<file path="src/rtl/pc_redirect_fetch.sv">
// Instruction-fetch front end: owns the PC, issues word fetches, pairs responses
// with their PCs in a 2-entry decode FIFO and flushes on taken redirects.
module pc_redirect_fetch #(
    parameter int              XLEN         = 32,
    parameter logic [XLEN-1:0] RESET_VECTOR = '0
) (
    input  logic            i_clk,
    input  logic            i_rst_n,
    input  logic [1:0]      i_B_J_result,
    input  logic [XLEN-1:0] i_target,
    output logic            o_imem_req_valid,
    input  logic            i_imem_req_ready,
    output logic [XLEN-1:0] o_imem_addr,
    input  logic            i_imem_rsp_valid,
    input  logic [XLEN-1:0] i_imem_rsp_data,
    output logic            o_inst_valid,
    input  logic            i_inst_ready,
    output logic [XLEN-1:0] o_inst,
    output logic [XLEN-1:0] o_inst_pc,
    output logic            o_misaligned
);
    logic [XLEN-1:0] r_pc;
    logic [1:0]      r_out_cnt;
    logic [1:0]      r_drop;
    logic [XLEN-1:0] r_pcq [2];
    logic            r_pcq_wr;
    logic            r_pcq_rd;
    logic [XLEN-1:0] r_fifo_inst [2];
    logic [XLEN-1:0] r_fifo_pc   [2];
    logic            r_fifo_wr;
    logic            r_fifo_rd;
    logic [1:0]      r_fifo_cnt;
    logic            r_misaligned;

    logic            w_redirect;
    logic            w_req_ok;
    logic            w_req_fire;
    logic            w_push;
    logic            w_pop;
    logic [1:0]      w_out_next;
    logic [1:0]      w_fifo_cnt_next;
    logic            w_unused_bj;

    assign w_unused_bj = i_B_J_result[1];
    assign w_redirect  = i_B_J_result[0];

    // Outstanding requests plus buffered entries never exceed the FIFO depth,
    // so every response is guaranteed a slot.
    assign w_req_ok = (({1'b0, r_out_cnt} + {1'b0, r_fifo_cnt}) < 3'd2)
                      && (r_drop == 2'd0) && !w_redirect;
    assign o_imem_req_valid = i_rst_n && w_req_ok;
    assign o_imem_addr      = r_pc;
    assign w_req_fire       = w_req_ok && i_imem_req_ready;
    assign w_out_next       = r_out_cnt + {1'b0, w_req_fire} - {1'b0, i_imem_rsp_valid};

    assign w_push          = i_imem_rsp_valid && (r_drop == 2'd0) && !w_redirect;
    assign w_pop           = o_inst_valid && i_inst_ready && !w_redirect;
    assign w_fifo_cnt_next = r_fifo_cnt + {1'b0, w_push} - {1'b0, w_pop};

    assign o_inst_valid = (r_fifo_cnt != 2'd0);
    assign o_inst       = o_inst_valid ? r_fifo_inst[r_fifo_rd] : '0;
    assign o_inst_pc    = o_inst_valid ? r_fifo_pc[r_fifo_rd]   : '0;
    assign o_misaligned = r_misaligned;

    always_ff @(posedge i_clk or negedge i_rst_n) begin
        if (!i_rst_n) begin
            r_pc         <= RESET_VECTOR;
            r_out_cnt    <= 2'd0;
            r_drop       <= 2'd0;
            r_pcq_wr     <= 1'b0;
            r_pcq_rd     <= 1'b0;
            r_fifo_wr    <= 1'b0;
            r_fifo_rd    <= 1'b0;
            r_fifo_cnt   <= 2'd0;
            r_misaligned <= 1'b0;
        end else begin
            r_out_cnt    <= w_out_next;
            r_misaligned <= w_redirect && (i_target[1:0] != 2'b00);
            // The PC queue tracks every in-flight request, including ones to be dropped.
            if (w_req_fire) begin
                r_pcq_wr <= ~r_pcq_wr;
            end
            if (i_imem_rsp_valid) begin
                r_pcq_rd <= ~r_pcq_rd;
            end
            if (w_redirect) begin
                r_pc       <= {i_target[XLEN-1:2], 2'b00};
                r_drop     <= w_out_next;
                r_fifo_wr  <= 1'b0;
                r_fifo_rd  <= 1'b0;
                r_fifo_cnt <= 2'd0;
            end else begin
                if (w_req_fire) begin
                    r_pc <= r_pc + XLEN'(4);
                end
                if (i_imem_rsp_valid && (r_drop != 2'd0)) begin
                    r_drop <= r_drop - 2'd1;
                end
                if (w_push) begin
                    r_fifo_wr <= ~r_fifo_wr;
                end
                if (w_pop) begin
                    r_fifo_rd <= ~r_fifo_rd;
                end
                r_fifo_cnt <= w_fifo_cnt_next;
            end
        end
    end

    always_ff @(posedge i_clk) begin
        if (w_req_fire) begin
            r_pcq[r_pcq_wr] <= r_pc;
        end
        if (w_push) begin
            r_fifo_inst[r_fifo_wr] <= i_imem_rsp_data;
            r_fifo_pc[r_fifo_wr]   <= r_pcq[r_pcq_rd];
        end
    end

endmodule
</file>
<file path="config.mk">
export PLATFORM = asap7
export DESIGN_NAME = pc_redirect_fetch
export DESIGN_NICKNAME = d
export VERILOG_FILES = /design/src/rtl/pc_redirect_fetch.sv
export SDC_FILE = /design/constraint.sdc
export NUM_CORES = 1
export LEC_CHECK = 0
export ABC_AREA = 1
export BUFFER_PORTS_ARGS = -buffer_cell BUFx4_ASAP7_75t_R
export CORE_MARGIN = 1
export CORE_UTILIZATION = 60
export CORNER = WC
export CTS_CLUSTER_SIZE = 20
export DETAILED_ROUTE_END_ITERATION = 6
export PLACE_DENSITY = 0.84
export SYNTH_ARGS = -nofsm -noshare
export SYNTH_HDL_FRONTEND = slang
export SYNTH_SLANG_ARGS = --single-unit
</file>
<file path="constraint.sdc">
# times in ps, capacitances in fF
create_clock -name i_clk -period 1200 [get_ports i_clk]
set_clock_uncertainty 20 [all_clocks]
set_input_delay 60 -clock i_clk [delete_from_list [all_inputs] [get_ports i_clk]]
set_output_delay 60 -clock i_clk [all_outputs]
set_load 2 [all_outputs]
</file>
; ---- Yosys cells after proc, flatten, opt, wreduce, memory -nomap -nowiden
; Memories as Yosys holds them, arrays and structs flattened.
; Cells that the tools add are included.
; W data, S select, Z words.
[word_totals]
elab_cells = 58
memories = 3
regBits = 43
ramBits = 192
[op_classes]
n_bitwise = 4
order_cmp = 1
n_mux = 15
reduce_logical = 19
addsub = 7
[mem_list]
columns = name, words, width, rd, rd_clocked_by_memory_dff, write_ports, line
row1 = r_fifo_inst, 2, 32, 1, 0, 1, 28  ; logic [XLEN-1:0] r_fifo_inst [2];
row2 = r_fifo_pc, 2, 32, 1, 0, 1, 29  ; logic [XLEN-1:0] r_fifo_pc [2];
row3 = r_pcq, 2, 32, 1, 0, 1, 25  ; logic [XLEN-1:0] r_pcq [2];
[ops]
columns = operator, n
row1 = $mux W32, 4
row2 = $add A32 B3 Y32 const B, 1
row3 = $reduce_bool A2 Y1, 7
row4 = $logic_and A1 B1 Y1, 10
row5 = $mux W1, 8
row6 = $mux W2, 3
row7 = $add A2 B1 Y2, 2
row8 = $not A1 Y1, 4
row9 = $sub A2 B1 Y2, 2
row10 = $add A2 B2 Y3, 1
row11 = $lt A3 B2 Y1 const B, 1
row12 = $logic_not A2 Y1, 1
row13 = $sub A2 B1 Y2 const B, 1
row14 = $logic_not A1 Y1, 1

; ---- Logic depth before layout (Yosys ltp)
[depth]
word_depth = 8
mapped_depth = 9
depth_no_buf = 8

; ---- Least setup slack after synthesis
; OpenSTA, ideal clock, no wires.
[synth_path]
kind = reg2reg
startpoint = register r_pc[2], in the netlist o_imem_addr[2]
endpoint = register r_pc[31], in the netlist o_imem_addr[31]
setup_ps = 36.5
required_time_ps = 1143.5
synth_period_minus_slack_ps = 423.4
stages_incl_launch_ff = 8
t_arrival_ps = 366.9
slack_ps = 776.6
n_path_buf = 0
path_cell_list = DFFASRHQNx1 > NOR2x2 > NAND2x2 > NOR2x2 > NAND3x2 > NOR2x2 > AND2x2 > OAI21x1
[synth_via]
elab_chain_len = 3
[synth_lines]
columns = element, line
row1 = "start, declared", 22  ; logic [XLEN-1:0] r_pc;
row2 = "start signal, assigned", 87  ; r_pc <= {i_target[XLEN-1:2], 2'b00};
row3 = "start signal, assigned", 94  ; r_pc <= r_pc + XLEN'(4);
row4 = $add A32 B3 Y32, 94
row5 = $mux W32, 93  ; if (w_req_fire) begin
row6 = $mux W32, 86  ; if (w_redirect) begin
; No other way between the ends. The select of a mux whose other input is x is not followed.
; A chain may end at the register's enable or synchronous reset.

; ---- Final worst setup path
[layout_path]
startpoint = register r_fifo_cnt[0]
endpoint = output port o_inst[30]
[layout_via]
elab_chain_len = 2
[layout_lines]
columns = element, line
row1 = "start, declared", 32  ; logic [1:0] r_fifo_cnt;
row2 = "start signal, assigned", 105  ; r_fifo_cnt <= w_fifo_cnt_next;
row3 = $reduce_bool A2 Y1, 60  ; assign o_inst_valid = (r_fifo_cnt != 2'd0);
row4 = $mux W32, 61  ; assign o_inst = o_inst_valid ? r_fifo_inst[r_fifo_rd] : '0;
row5 = "end, declared", 18  ; output logic [XLEN-1:0] o_inst,
; No other way between the ends.

==> flow_summary.ini <==
[hold_path]
holdCritPathClass = in2async

[yosys]
synth-adder-area-share_pct = 0
ys_types = 32
syn_avg_cell_area_sq_um = 0.1282
yosys_warnings = 1
syn_inst = 1259
synth_top_area_cell = DFFHQNx1
synth_comb_area_leader = compound AO/OA/AOI/OAI gates
seq_area_frac_synth_pct = 42.86
synthSimpleGateAreaFrac_pct = 20.25
syn_area_sq_um = 161.4
synthXorXnorAreaFrac_pct = 1.192
synth_top_area_share_pct = 33.23
yosys_register_bits = 225
synth_compound_area_share_pct = 26.64
synth_area_leaders = DFFHQNx1, AO21x1, NOR2x1

[drt]
via_count = 11950
wire_per_inst_microns = 1.850
drt-pass1-iter-count = 4
wirelength_microns = 3290
initialDrtViolationCount = 241
ant_nets = 0
via_per_inst = 6.723
drcViolationCount = 0

[sta]
drv_slew = 0
hold_violations = 0
period_share_pct = 62.40
slew_headroom_pct = 19.32
tightest_slew_ps = 258.2
rsz0062_at_grt = false
setup_violations = 0
setup_tns_ps = 0
finalCriticalPeriod_ps = 748.7
fmax_mhz = 1336
fin_ws_ps = 451.3

[clocking]
ctsResizeCount = 0
clk_path_buf_depth = 3
cts.sinks = 225
postCtsSetupBuffers = 0
h-tree-depth = 1
cts.clk_slew.worst_paths_ps = 23
cts_tree = built
numCtsBuffers = 27
clk_root_buffer_cell = BUFx4
clk_latency_ps = 143
ctsHoldBuffers = 222

[place]
dp_hpwl_microns = 2071
gp_congestion = 0.5626
io_buffers = 164
dp_slack_ps = 483.9

[setup_path]
rr_worst_depth = 8
reg2reg_from = r_fifo_cnt[0]$_DFF_PN0_
cp.required_ps = 1120
crit_family = buffers and inverters
cp.depth = 6
crit_chain = NAND2x1 -> BUFx2 -> INVx2 -> AO21x1 -> AOI21x1 -> BUFx4
cp_max_fo = 33
worstPathArrival_ps = 669
critical_path_class = reg2out
cp_slowest_cell = INVx2
crit_buf_inv = 3
crit_end = o_inst[30]
cp-start-kind = flip-flop
worstSetupStartpoint = r_fifo_cnt[0]$_DFF_PN0_
cpPeakStageDelay_ps = 127
r2r_slack_ps = 496
rr_endpoint = r_pcq[1][15]$_DFFE_PP_
critPathCaptureType = output port

[floorplan]
ios = 170
start_util_pct = 60.91
design.core.area_sq_um = 265.1
die_w_microns = 18.40
die_area_sq_um = 338.7
num_rows = 60
die_y_microns = 18.40

[cells_and_area]
antenna_cells = 0
fill_cells = 1181
final_layout_size_suffix_gt1_share_pct = 36.37
layout_commonest_cell = BUFx2
syn2layout_area_growth_pct = 23.46
fin_nets = 1712
final_cell_mix = BUFx2, AO21x1, NOR2x1

[grt]
grt_usage_pct = 11.53
overflow = 0
grt_pass1_wl_microns = 5302
grt_max_degree = 66
grt_pass1_vias = 11280

[power_and_ir_drop]
p_leak_nw = 2407
ir_drop_mv = 2.974
p_per_area_nw_per_um2 = 4108

[run]
maxCapViolCount = 0

[status]
status = complete, no violations
==> report_power, final <==
| part | switching (mW) | internal, mW | total (mW) |
|---|---|---|---|
| clock | 0.0587 | 0.0763 | 0.135 |
| sequential | 0.0483 | 0.312 | 0.361 |
| combinational | 0.152 | 0.169 | 0.323 |
| total | 0.259 | 0.557 | 0.819 |
==> cell type report <==
type                    instances  area (sq um)  share of cell area, %
inverters                     143         6.590                  3.306
clock buffers                  44         6.328                  3.175
tie cells                      45         1.968                 0.9875
multi-input cells             801         77.62                  38.94
clock inverters                 2        0.1458                0.07315
well taps                     120         3.499                  1.756
flip-flops and latches        225         69.20                  34.72
repair buffers                398         33.97                  17.04
==> kinds of logic (layout without fill, tap and decap cells) <==
kind of cell | count (synthesis) | in the layout
XOR/XNOR | 12 | 12
buffers and inverters | 231 | 587
AND/OR/NAND/NOR | 357 | 357
other | 2 | 45
flip-flops | 225 | 225
AO/OA/AOI/OAI | 432 | 432
==> worst reg2reg max path, stage delays in order (launching register included) <==
cell and delay [ps]:
DFFASRHQNx1 115, INVx2 33, AOI21x1 32, NAND3x2 41
BUFx2 106, OR2x2 123, BUFx3 125, NOR2x1 55
AO21x1 41
==> per-stage QoR <==
stage / hold WS (ps) / cell area [sq um] / std cells / util [%] / power (mW)
6_report: 10.01 / 199.3 / 1778 / 75.20 / 0.8187
4_1_cts: 2.440 / 199.3 / 1777 / 75.17 / 0.8146
2_1_floorplan: 11.75 / 163.3 / 1302 / - / 0.6127
3_5_place_dp: 51.99 / 176.6 / 1509 / 66.62 / 0.6599
5_1_grt: 5.260 / 199.3 / 1778 / 75.20 / 0.8455
3_3_place_gp: 51.97 / 176.6 / 1509 / 66.62 / 0.6551
==> synthesized netlist by cell type, drive strengths merged <==
library cell and number:
NOR2 229, DFFASRHQN 41, AO21 233, NOR3 2, AOI22 21, XOR2 11, OR2 3, BUF 88
AND3 11, OR3 5, AOI21 39, AND4 6, NAND3 6, TIELO 1, OA21 94, INV 143
NAND2 72, AND2 23, XNOR2 1, DFFHQN 184, OAI21 42, TIEHI 1, AOI211 3
==> state kept, by name, indices dropped and copies added, names as in the netlist <==
signal        flops
r_fifo_inst      64
r_fifo_pc        60
r_pcq            60
o_imem_addr      30
r_drop            2
r_fifo_cnt        2
r_out_cnt         2
o_misaligned      1
r_fifo_rd         1
r_fifo_wr         1
r_pcq_rd          1
r_pcq_wr          1
==> metal layers <==
| metal | global-route usage [%] | up-vias | wire, microns |
|---|---|---|---|
| M7 | 0.08271 | - | 2 |
| M6 | 0.01811 | 2 | 0 |
| M5 | 2.625 | 2 | 112 |
| M4 | 2.404 | 130 | 341 |
| M3 | 23.65 | 703 | 1612 |
| M2 | 27.58 | 6348 | 1222 |
| M1 | - | 4768 | - |
==> how the worst min path moves through the flow <==
stage	start	to	slack [ps]	cells after the start
after floorplan	i_rst_n	o_imem_addr[10]$_DFFE_PN0P_	12	0
after global placement	i_rst_n	o_imem_addr[16]$_DFFE_PN0P_	52	1
after detailed placement	i_rst_n	o_imem_addr[18]$_DFFE_PN0P_	52	1
after CTS	i_inst_ready	r_fifo_rd$_DFFE_PN0P_	2	5
after global routing	i_target[4]	o_imem_addr[4]$_DFFE_PN0P_	5	5
final	i_rst_n	o_imem_addr[16]$_DFFE_PN0P_	10	5
Note: power is estimated with default switching activity, not from simulation.
